==> config.mk <==
export PLATFORM = ihp-sg13g2
export DESIGN_NAME = spi_link
export DESIGN_NICKNAME = d
export VERILOG_FILES = /design/src/rtl/spi_link.sv
export SDC_FILE = /design/constraint.sdc
export NUM_CORES = 1
export LEC_CHECK = 0
export BUFFER_PORTS_ARGS = -buffer_cell sg13g2_buf_4
export CAP_MARGIN = 20
export CORE_AREA = 17 17 115 215
export DETAILED_ROUTE_END_ITERATION = 8
export DIE_AREA = 0 0 132 232
export PLACE_DENSITY_LB_ADDON = 0.12
export SLEW_MARGIN = 0
export SYNTH_ARGS = -nofsm -noshare
export SYNTH_HDL_FRONTEND = slang
export SYNTH_SLANG_ARGS = --single-unit
==> constraint.sdc <==
create_clock -name clk -period 1.1 [get_ports clk]
set_input_delay 0.11 -clock clk [delete_from_list [all_inputs] [get_ports clk]]
set_output_delay 0.11 -clock clk [all_outputs]
set_load 0.005 [all_outputs]
==> src/rtl/spi_link.sv <==
// spi_link: oversampled SPI slave (mode 0) with a command FIFO for received
// words, a return FIFO feeding MISO, and sticky error flags.
module spi_link #(
    parameter int unsigned       WORD_W    = 8,
    parameter int unsigned       CMD_DEPTH = 4,
    parameter int unsigned       RET_DEPTH = 4,
    parameter logic              CS_ACTIVE = 1'b1,
    parameter logic [WORD_W-1:0] FILL      = {WORD_W{1'b1}}
) (
    input  logic              clk,
    input  logic              rst_n,
    input  logic              spi_clk,
    input  logic              spi_cs,
    input  logic              spi_mosi,
    output logic              spi_miso,
    output logic              spi_miso_oe,
    output logic [WORD_W-1:0] command_data,
    output logic              command_valid,
    input  logic              command_ready,
    input  logic [WORD_W-1:0] return_data,
    input  logic              return_push,
    output logic              return_full,
    output logic              rx_overflow,
    output logic              tx_underflow,
    output logic              frame_abort,
    input  logic              status_clear
);

    localparam int unsigned BW  = (WORD_W > 2) ? $clog2(WORD_W) : 1;
    localparam int unsigned CAW = $clog2(CMD_DEPTH);
    localparam int unsigned RAW = $clog2(RET_DEPTH);
    localparam int unsigned CPW = CAW + 1;
    localparam int unsigned RPW = RAW + 1;

    // After reset the synchronisers need three cycles before cs_act reflects
    // the pin; a CS already active then is treated as a frame already in
    // progress and ignored until it goes inactive.
    typedef enum logic [2:0] {
        ST_FILL0,
        ST_FILL1,
        ST_FILL2,
        ST_BLOCKED,
        ST_IDLE,
        ST_FRAME
    } state_e;

    state_e state_q, state_d;

    logic sclk_meta_q, sclk_sync_q, sclk_prev_q;
    logic cs_meta_q, cs_sync_q;
    logic mosi_meta_q, mosi_sync_q;

    logic [BW-1:0]     bit_cnt_q, bit_cnt_d;
    logic [WORD_W-1:0] rx_shift_q, rx_shift_d;
    logic [WORD_W-1:0] tx_shift_q, tx_shift_d;
    logic              load_pend_q, load_pend_d;
    logic              rx_overflow_q, rx_overflow_d;
    logic              tx_underflow_q, tx_underflow_d;
    logic              frame_abort_q, frame_abort_d;

    logic [WORD_W-1:0] cmd_mem_q [CMD_DEPTH];
    logic [CPW-1:0]    cmd_wr_q, cmd_wr_d, cmd_rd_q, cmd_rd_d;
    logic [WORD_W-1:0] ret_mem_q [RET_DEPTH];
    logic [RPW-1:0]    ret_wr_q, ret_wr_d, ret_rd_q, ret_rd_d;

    logic cs_act, sclk_rise, sclk_fall;
    logic frame_start, frame_end;
    logic in_frame, rx_rise, tx_fall, word_done;
    logic [WORD_W-1:0] rx_word;
    logic cmd_full, cmd_empty, cmd_pop, cmd_push, rx_drop;
    logic ret_full, ret_empty, ret_pop, ret_wr, tx_load;

    // Two-flop synchronisers plus an edge-detect flop on spi_clk
    always_ff @(posedge clk) begin
        if (!rst_n) begin
            sclk_meta_q <= 1'b0;
            sclk_sync_q <= 1'b0;
            sclk_prev_q <= 1'b0;
            cs_meta_q   <= ~CS_ACTIVE;
            cs_sync_q   <= ~CS_ACTIVE;
            mosi_meta_q <= 1'b0;
            mosi_sync_q <= 1'b0;
        end else begin
            sclk_meta_q <= spi_clk;
            sclk_sync_q <= sclk_meta_q;
            sclk_prev_q <= sclk_sync_q;
            cs_meta_q   <= spi_cs;
            cs_sync_q   <= cs_meta_q;
            mosi_meta_q <= spi_mosi;
            mosi_sync_q <= mosi_meta_q;
        end
    end

    assign cs_act    = (cs_sync_q == CS_ACTIVE);
    assign sclk_rise = sclk_sync_q & ~sclk_prev_q;
    assign sclk_fall = ~sclk_sync_q & sclk_prev_q;

    // Frame state register
    always_ff @(posedge clk) begin
        if (!rst_n) state_q <= ST_FILL0;
        else        state_q <= state_d;
    end

    // Frame tracking: start on cs_act rising, end on cs_act falling
    always_comb begin
        state_d     = state_q;
        frame_start = 1'b0;
        frame_end   = 1'b0;
        case (state_q)
            ST_FILL0:   state_d = ST_FILL1;
            ST_FILL1:   state_d = ST_FILL2;
            ST_FILL2:   state_d = cs_act ? ST_BLOCKED : ST_IDLE;
            ST_BLOCKED: if (!cs_act) state_d = ST_IDLE;
            ST_IDLE: begin
                if (cs_act) begin
                    state_d     = ST_FRAME;
                    frame_start = 1'b1;
                end
            end
            ST_FRAME: begin
                if (!cs_act) begin
                    state_d   = ST_IDLE;
                    frame_end = 1'b1;
                end
            end
            default:    state_d = ST_FILL0;
        endcase
    end

    assign in_frame  = (state_q == ST_FRAME) && cs_act;
    assign rx_rise   = in_frame & sclk_rise;
    assign tx_fall   = in_frame & sclk_fall;
    assign word_done = rx_rise && (bit_cnt_q == BW'(WORD_W - 1));
    assign rx_word   = {rx_shift_q[WORD_W-2:0], mosi_sync_q};

    assign cmd_empty = (cmd_wr_q == cmd_rd_q);
    assign cmd_full  = (cmd_wr_q[CAW] != cmd_rd_q[CAW]) &&
                       (cmd_wr_q[CAW-1:0] == cmd_rd_q[CAW-1:0]);
    assign cmd_pop   = ~cmd_empty & command_ready;
    assign cmd_push  = word_done & (~cmd_full | cmd_pop);
    assign rx_drop   = word_done & cmd_full & ~cmd_pop;

    assign ret_empty = (ret_wr_q == ret_rd_q);
    assign ret_full  = (ret_wr_q[RAW] != ret_rd_q[RAW]) &&
                       (ret_wr_q[RAW-1:0] == ret_rd_q[RAW-1:0]);
    assign tx_load   = frame_start | (tx_fall & load_pend_q);
    assign ret_pop   = tx_load & ~ret_empty;
    assign ret_wr    = return_push & ~ret_full;

    // Shift registers, bit counter, FIFO pointers and sticky flags
    always_comb begin
        bit_cnt_d      = bit_cnt_q;
        rx_shift_d     = rx_shift_q;
        tx_shift_d     = tx_shift_q;
        load_pend_d    = load_pend_q;
        cmd_wr_d       = cmd_wr_q;
        cmd_rd_d       = cmd_rd_q;
        ret_wr_d       = ret_wr_q;
        ret_rd_d       = ret_rd_q;
        rx_overflow_d  = rx_drop | (rx_overflow_q & ~status_clear);
        tx_underflow_d = (tx_load & ret_empty) | (tx_underflow_q & ~status_clear);
        frame_abort_d  = (frame_end && (bit_cnt_q != '0)) |
                         (frame_abort_q & ~status_clear);

        if (frame_end) begin
            bit_cnt_d   = '0;
            load_pend_d = 1'b0;
            tx_shift_d  = FILL;
        end else begin
            if (rx_rise) begin
                rx_shift_d = rx_word;
                bit_cnt_d  = word_done ? '0 : bit_cnt_q + BW'(1);
            end
            if (word_done) begin
                load_pend_d = 1'b1;
            end else if (tx_fall) begin
                load_pend_d = 1'b0;
            end
            if (tx_load) begin
                tx_shift_d = ret_empty ? FILL : ret_mem_q[ret_rd_q[RAW-1:0]];
            end else if (tx_fall) begin
                tx_shift_d = {tx_shift_q[WORD_W-2:0], 1'b0};
            end
        end

        if (cmd_push) cmd_wr_d = cmd_wr_q + CPW'(1);
        if (cmd_pop)  cmd_rd_d = cmd_rd_q + CPW'(1);
        if (ret_wr)   ret_wr_d = ret_wr_q + RPW'(1);
        if (ret_pop)  ret_rd_d = ret_rd_q + RPW'(1);
    end

    // Datapath registers
    always_ff @(posedge clk) begin
        if (!rst_n) begin
            bit_cnt_q      <= '0;
            rx_shift_q     <= '0;
            tx_shift_q     <= FILL;
            load_pend_q    <= 1'b0;
            cmd_wr_q       <= '0;
            cmd_rd_q       <= '0;
            ret_wr_q       <= '0;
            ret_rd_q       <= '0;
            rx_overflow_q  <= 1'b0;
            tx_underflow_q <= 1'b0;
            frame_abort_q  <= 1'b0;
        end else begin
            bit_cnt_q      <= bit_cnt_d;
            rx_shift_q     <= rx_shift_d;
            tx_shift_q     <= tx_shift_d;
            load_pend_q    <= load_pend_d;
            cmd_wr_q       <= cmd_wr_d;
            cmd_rd_q       <= cmd_rd_d;
            ret_wr_q       <= ret_wr_d;
            ret_rd_q       <= ret_rd_d;
            rx_overflow_q  <= rx_overflow_d;
            tx_underflow_q <= tx_underflow_d;
            frame_abort_q  <= frame_abort_d;
        end
    end

    // Command FIFO storage
    always_ff @(posedge clk) begin
        if (cmd_push) cmd_mem_q[cmd_wr_q[CAW-1:0]] <= rx_word;
    end

    // Return FIFO storage
    always_ff @(posedge clk) begin
        if (ret_wr) ret_mem_q[ret_wr_q[RAW-1:0]] <= return_data;
    end

    assign command_data  = cmd_mem_q[cmd_rd_q[CAW-1:0]];
    assign command_valid = ~cmd_empty;
    assign return_full   = ret_full;
    assign spi_miso      = tx_shift_q[WORD_W-1];
    assign spi_miso_oe   = cs_act;
    assign rx_overflow   = rx_overflow_q;
    assign tx_underflow  = tx_underflow_q;
    assign frame_abort   = frame_abort_q;

endmodule
# Word level (Yosys, flattened, before mapping)
# Memory sizes are Yosys's and may differ from the RTL's. A register that Yosys moved wholly into a read port is not among the register bits.
# Cells that the tools add are included.
dict set report word_totals {
  ramBits 64
  reg_bits 44
  elab_cells 105
  input_bits 16
  mem_count 2
  output_inout_bits 15
}
# memory depth word_bits read_ports rd_ports_with_merged_regs wr line
set mem_list {}
lappend mem_list {cmd_mem_q 4 8 1 1 1 61} ;# logic [WORD_W-1:0] cmd_mem_q [CMD_DEPTH];
lappend mem_list {ret_mem_q 4 8 1 1 1 63} ;# logic [WORD_W-1:0] ret_mem_q [RET_DEPTH];
dict set report classes {
  bitwise 30
  n_mux 22
  eq_ne 14
  reduce_logical 13
  n_addsub 5
}
# operator n
set op_table {}
lappend op_table {{$mux 8} 3}
lappend op_table {{$add 3x1->3 const B} 5}
lappend op_table {{$and 1x1->1} 15}
lappend op_table {{$pmux 3 s5} 1}
lappend op_table {{$mux 3} 4}
lappend op_table {{$mux 1} 10}
lappend op_table {{$not 1->1} 10}
lappend op_table {{$eq 3x3->1 const B} 3}
lappend op_table {{$mux 2} 4}
lappend op_table {{$eq 3x2->1 const B} 2}
lappend op_table {{$eq 3x3->1} 2}
lappend op_table {{$logic_and 1x1->1} 5}
lappend op_table {{$or 1x1->1} 5}
lappend op_table {{$eq 2x2->1} 2}
lappend op_table {{$ne 2x2->1 const B} 2}
lappend op_table {{$reduce_and 2->1} 2}
lappend op_table {{$reduce_bool 2->1} 2}
lappend op_table {{$reduce_or 2->1} 2}
lappend op_table {{$eq 3x1->1 const B} 1}
lappend op_table {{$logic_not 3->1} 1}
lappend op_table {{$reduce_bool 3->1} 1}
lappend op_table {{$ne 1x1->1} 2}

# Logic depth before layout (Yosys ltp)
dict set report depth {
  ltp_word 8
  depth_mapped 7
  ltp_nobuf 4
}

# Worst setup path before layout
# OpenSTA, ideal clock, no wires.
dict set report synth_path {
  path_type {register to register}
  start {reg cmd_rd_q[0]}
  end {mem cmd_mem_q[1][1]}
  period_less_slack_ns 1.089
  arrival_time_ns 0.967
  setup_time_ns 0.122
  path_slack_ns 0.011
  path_stages_with_launch 8
  path_buffers 3
  t_required_ns 0.978
  cell_sequence {dfrbpq_1 > buf_2 > xor2_1 > or4_1 > buf_2 > nand4_1 > buf_4 > mux2_1}
}
dict set report synth_via {
  elab_chain_len 7
  elab_cells_between_ends 10
  cone_classes {eq/ne (2); mux (2); bitwise (5); reduce/logical (1)}
}
# item line
set synth_rtl {}
lappend synth_rtl {{from (decl)} 62} ;# logic [CPW-1:0] cmd_wr_q, cmd_wr_d, cmd_rd_q, cmd_rd_d;
lappend synth_rtl {{from (signal assigned)} 212} ;# cmd_rd_q <= cmd_rd_d;
lappend synth_rtl {{$eq 3x3->1 / $eq 2x2->1 (equally long branches)} {136, 138}}
lappend synth_rtl {{$not 1->1 / $logic_and 1x1->1 (equally long branches)} {139, 137}}
lappend synth_rtl {{$and 1x1->1 / $not 1->1 (equally long branches)} {139, 140}}
lappend synth_rtl {{$or 1x1->1 (*)} 140} ;# assign cmd_push = word_done & (~cmd_full | cmd_pop);
lappend synth_rtl {{$and 1x1->1 (*)} 140}
lappend synth_rtl {{$mux 1 (*)} 223} ;# if (cmd_push) cmd_mem_q[cmd_wr_q[CAW-1:0]] <= rx_word;
lappend synth_rtl {{$mux 1 (not written as such) (*)} 223}
lappend synth_rtl {{to (decl)} 61}
# Every way passes the cells marked *; elsewhere a longest branch is shown, timed or not.

# Worst setup path in the final report
dict set report layout_path {
  start {reg ret_rd_q[2]}
  end {out return_full}
}
dict set report layout_via {
  elab_chain_len 2
}
# item line
set layout_rtl {}
lappend layout_rtl {{from (decl)} 64} ;# logic [RPW-1:0] ret_wr_q, ret_wr_d, ret_rd_q, ret_rd_d;
lappend layout_rtl {{from (signal assigned)} 214} ;# ret_rd_q <= ret_rd_d;
lappend layout_rtl {{$ne 1x1->1} 144} ;# assign ret_full = (ret_wr_q[RAW] != ret_rd_q[RAW]) &&
lappend layout_rtl {{$logic_and 1x1->1} 144}
lappend layout_rtl {{to (decl)} 22} ;# output logic return_full,
# No other way between the ends.

==> impl_metrics.xml <==
<?xml version="1.0" encoding="UTF-8"?>
<metrics>
  <group name="placed_design">
    <metric name="hpwlAfterDp" unit="mm">11.4</metric>
    <metric name="dp_slack" unit="ns">-0.102</metric>
    <metric name="port-buffer-count" unit="">30</metric>
    <metric name="routabilityCongestion" unit="">0.481</metric>
    <metric name="numPlacedInstances" unit="">567</metric>
  </group>
  <group name="yosys">
    <metric name="synth_seq_cells" unit="">112</metric>
    <metric name="mappedNetlistArea" unit="mm^2">0.00938</metric>
    <metric name="synth_mux_area_share" unit="%">21.0</metric>
    <metric name="synth-simple-area-share" unit="%">10.0</metric>
    <metric name="syn-mean-instance-area" unit="um^2">23.4</metric>
    <metric name="ys_seq_area_share" unit="%">58.5</metric>
    <metric name="syn_inst" unit="">400</metric>
    <metric name="synth_comb_area_leader" unit="">multiplexers</metric>
    <metric name="synth_warnings" unit="">1</metric>
    <metric name="synthXorXnorAreaFrac" unit="%">1.70</metric>
    <metric name="synth_compound_area_share" unit="%">4.85</metric>
    <metric name="netlist-cell-type-count" unit="">28</metric>
  </group>
  <group name="cts">
    <metric name="cts.path.max_buffers" unit="">2</metric>
    <metric name="cts.htree.levels" unit="">4</metric>
    <metric name="clock_tree_from_tritoncts" unit="">done</metric>
    <metric name="clock_sink_count" unit="">112</metric>
    <metric name="clockRootBuffer" unit="">buf_8</metric>
    <metric name="worstSkewPairLatency" unit="ns">0.30</metric>
    <metric name="clk_pin_slew" unit="ns">0.03</metric>
    <metric name="cts-buffers-inserted" unit="">17</metric>
  </group>
  <group name="final_layout">
    <metric name="fin_nets" unit="">624</metric>
    <metric name="insertedDiodeCount" unit="">0</metric>
    <metric name="finish.cell_count_without_fillers" unit="">606</metric>
    <metric name="fill_cells" unit="">917</metric>
    <metric name="area_delta_synth_final" unit="%">27.9</metric>
    <metric name="most-common-layout-cells" unit="">tiehi (112), dfrbpq_1 (103), mux2_1 (75)</metric>
    <metric name="final_common_cell" unit="">tiehi</metric>
    <metric name="final_core_utilization" unit="%">63.9</metric>
    <metric name="drive_above_1_share" unit="%">16.3</metric>
  </group>
  <group name="global_routing">
    <metric name="vias_in_the_first_global_route" unit="">3546</metric>
    <metric name="initial_antenna_violation_count" unit="">0</metric>
    <metric name="grt_pass1_wl" unit="mm">23.6</metric>
    <metric name="globalRoute.totalOverflow" unit="">0</metric>
    <metric name="grt.total_usage" unit="%">6.96</metric>
    <metric name="grt_start_max_net_pins" unit="">17</metric>
  </group>
  <group name="route">
    <metric name="detail_route.drc_violations" unit="">0</metric>
    <metric name="wl_cell" unit="um">24.1</metric>
    <metric name="drt-initial-drc-count" unit="">142</metric>
    <metric name="vias_per_cell" unit="">5.52</metric>
    <metric name="routed-wl-metal3" unit="mm">4.69</metric>
    <metric name="drt_wl_total" unit="mm">14.6</metric>
    <metric name="wirelength_metal2" unit="mm">9.48</metric>
    <metric name="dr.pass1.iters" unit="">4</metric>
    <metric name="detail-route-antenna-nets" unit="">0</metric>
    <metric name="metal4_length" unit="um">429</metric>
    <metric name="vias" unit="">3345</metric>
  </group>
  <group name="critical_path">
    <metric name="timing.rr.end" unit="">cmd_mem_q[3][3]</metric>
    <metric name="crit_arrival" unit="ns">1.00</metric>
    <metric name="timing.critical_path.to_type" unit="">output pin</metric>
    <metric name="timing.setup.critical_path_class" unit="">reg2out</metric>
    <metric name="critical_path.max_fanout" unit="">6</metric>
    <metric name="r2r.worst_path.cells" unit="">5</metric>
    <metric name="worst_setup_path_start_kind" unit="">flop</metric>
    <metric name="worst-endpoint-required" unit="ns">0.99</metric>
    <metric name="ff2ff_setup_slack" unit="ns">-0.01</metric>
    <metric name="r2r-start" unit="">cmd_rd_q[0]</metric>
  </group>
  <group name="sta">
    <metric name="fanout_violations" unit="">1</metric>
    <metric name="worst_pin_slew" unit="ns">0.275</metric>
    <metric name="fmax" unit="MHz">899</metric>
    <metric name="timing.final.ws_setup" unit="ns">-0.0122</metric>
    <metric name="setup_repair_after_global_routing_missed_its_margin" unit="">true</metric>
    <metric name="timing_hold_violations_final" unit="">0</metric>
    <metric name="crit_share_post_route" unit="%">101</metric>
    <metric name="max-slew-margin-rel" unit="%">89.0</metric>
    <metric name="period_minus_slack" unit="ns">1.11</metric>
    <metric name="report.final.setup_viol" unit="">3</metric>
    <metric name="maxSlewViolCount" unit="">0</metric>
    <metric name="final.setup.tns" unit="ns">-0.0244</metric>
    <metric name="timing.clock.skew" unit="ns">0.00522</metric>
  </group>
  <group name="worst_hold_path">
    <metric name="hold_end" unit="">ret_mem_q[3][6]</metric>
    <metric name="holdPathStages" unit="">2</metric>
    <metric name="worst_hold_startpoint" unit="">return_data[6]</metric>
    <metric name="holdCritPathClass" unit="">in2reg</metric>
  </group>
  <group name="run_status">
    <metric name="violated_checks" unit="">max-fanout violations, negative setup slack</metric>
    <metric name="outcome" unit="">finished with violations</metric>
  </group>
  <group name="floorplanning">
    <metric name="io_pins" unit="">31</metric>
    <metric name="die_h" unit="um">232</metric>
    <metric name="starting_utilization_of_the_core_area" unit="%">49.9</metric>
    <metric name="placementRows" unit="">51</metric>
    <metric name="core" unit="mm^2">0.0188</metric>
    <metric name="die-area" unit="mm^2">0.0306</metric>
    <metric name="die_w" unit="um">132</metric>
    <metric name="floorplan.tapcells" unit="">0</metric>
  </group>
  <group name="power">
    <metric name="power_leakage" unit="nW">506</metric>
    <metric name="irDropWorstVdd" unit="mV">7.33</metric>
    <metric name="power.density_cell_area" unit="mW/mm^2">819</metric>
  </group>
  <group name="job">
    <metric name="maxCapViolCount" unit="">0</metric>
  </group>
</metrics>
[cells by family after synthesis]
group / after synthesis
flip-flops: 112
AND/OR/NAND/NOR: 100
multiplexers: 91
AO/OA/AOI/OAI: 48
buffers and inverters: 37
XOR/XNOR: 11
other: 1
[metal layers]
layer / vias to the layer above / part of all wire, % / GRT usage [%]
Metal1: 1844 / - / -
Metal2: 1460 / 65 / 20.9
Metal3: 41 / 32 / 8.29
Metal4: 0 / 2.9 / 0.226
Metal5: - / 0 / 0
[synthesized netlist by cell type]
cell / count / share of area [%]
nor3_1: 5 / 0.48
nand2b_1: 4 / 0.39
or3_1: 3 / 0.41
nand4_1: 6 / 0.70
tiehi: 1 / 0.077
nor2_1: 19 / 1.5
mux4_1: 16 / 6.5
nand3_1: 10 / 0.97
nor2_2: 1 / 0.12
nand3b_1: 8 / 1.1
a21oi_1: 15 / 1.5
xnor2_1: 6 / 0.93
nor2b_1: 2 / 0.19
buf_2: 8 / 0.77
nor4_1: 4 / 0.46
inv_1: 7 / 0.41
a22oi_1: 9 / 1.0
nand2_1: 13 / 1.0
mux2_1: 75 / 15
or4_1: 2 / 0.31
buf_4: 12 / 1.9
and2_1: 20 / 1.9
dfrbpq_1: 112 / 59
nor3_2: 3 / 0.52
buf_1: 10 / 0.77
xor2_1: 5 / 0.77
o21ai_1: 23 / 2.2
a21o_1: 1 / 0.14
[final cells by class]
class	instances	area, um^2	area share (%)
Inverter	7	38.1	0.318
Clock buffer	17	749	6.25
Sequential cell	112	5500	45.9
Tie cell	112	813	6.77
Timing Repair Buffer	108	1320	11.0
Multi-Input combinational cell	250	3570	29.8
[metrics by stage]
step | area (um^2) | hold WS [ns] | power (mW)
CTS | 11800 | 0.00225 | 9.89
finish | 12000 | 0.0204 | 9.83
detailed placement | 10800 | 0.257 | 6.57
global placement | 10800 | 0.256 | 6.54
global route | 12000 | 0.000657 | 10.1
floorplan | 10200 | 0.201 | 6.41
[worst max path at each step]
stage                startpoint               to  slack, ns  cells after the start
detailed placement  spi_miso_oe      cmd_wr_q[2]      -0.10                      6
floorplan           cmd_rd_q[0]  cmd_mem_q[1][1]       0.01                      7
global placement    spi_miso_oe      cmd_wr_q[2]      -0.12                      6
finish              ret_rd_q[2]      return_full      -0.01                      4
CTS                 spi_miso_oe  cmd_mem_q[3][3]      -0.05                      5
global route        spi_miso_oe  cmd_mem_q[2][2]      -0.12                      5
[state kept, by name, summed over array words and instances, names as in the netlist, named ones only]
name	count
cmd_wr_q	3
mosi_meta_q	1
cmd_mem_q	32
frame_abort	1
rx_shift_q	7
sclk_meta_q	1
cmd_rd_q	3
rx_overflow	1
ret_rd_q	3
sclk_sync_q	1
spi_miso_oe	1
tx_shift_q	8
cs_meta_q	1
mosi_sync_q	1
tx_underflow	1
state_q	3
load_pend_q	1
ret_wr_q	3
ret_mem_q	32
bit_cnt_q	3
sclk_prev_q	1
[what timing repair did]
action | in CTS | in global routing
setup buffers | 7 | 7
resized for setup | 12 | 26
pin swaps | 11 | 14
hold buffers | 8 | 1
setup endpoints to repair | 55 | 104
hold endpoints to repair | 12 | 2
[worst max-delay path, cell delays in order (launching register included)]
cell      delay [ns]
dfrbpq_2        0.20
xnor2_1         0.11
nor3_2          0.20
buf_2           0.14
buf_8           0.07
[where the power goes]
part	switching, mW	internal [mW]	total (mW)
Combinational	0.217	0.315	0.532
Sequential	0.117	5.91	6.03
Clock	1.09	2.18	3.27
Note: power is estimated with default switching activity, not from simulation.
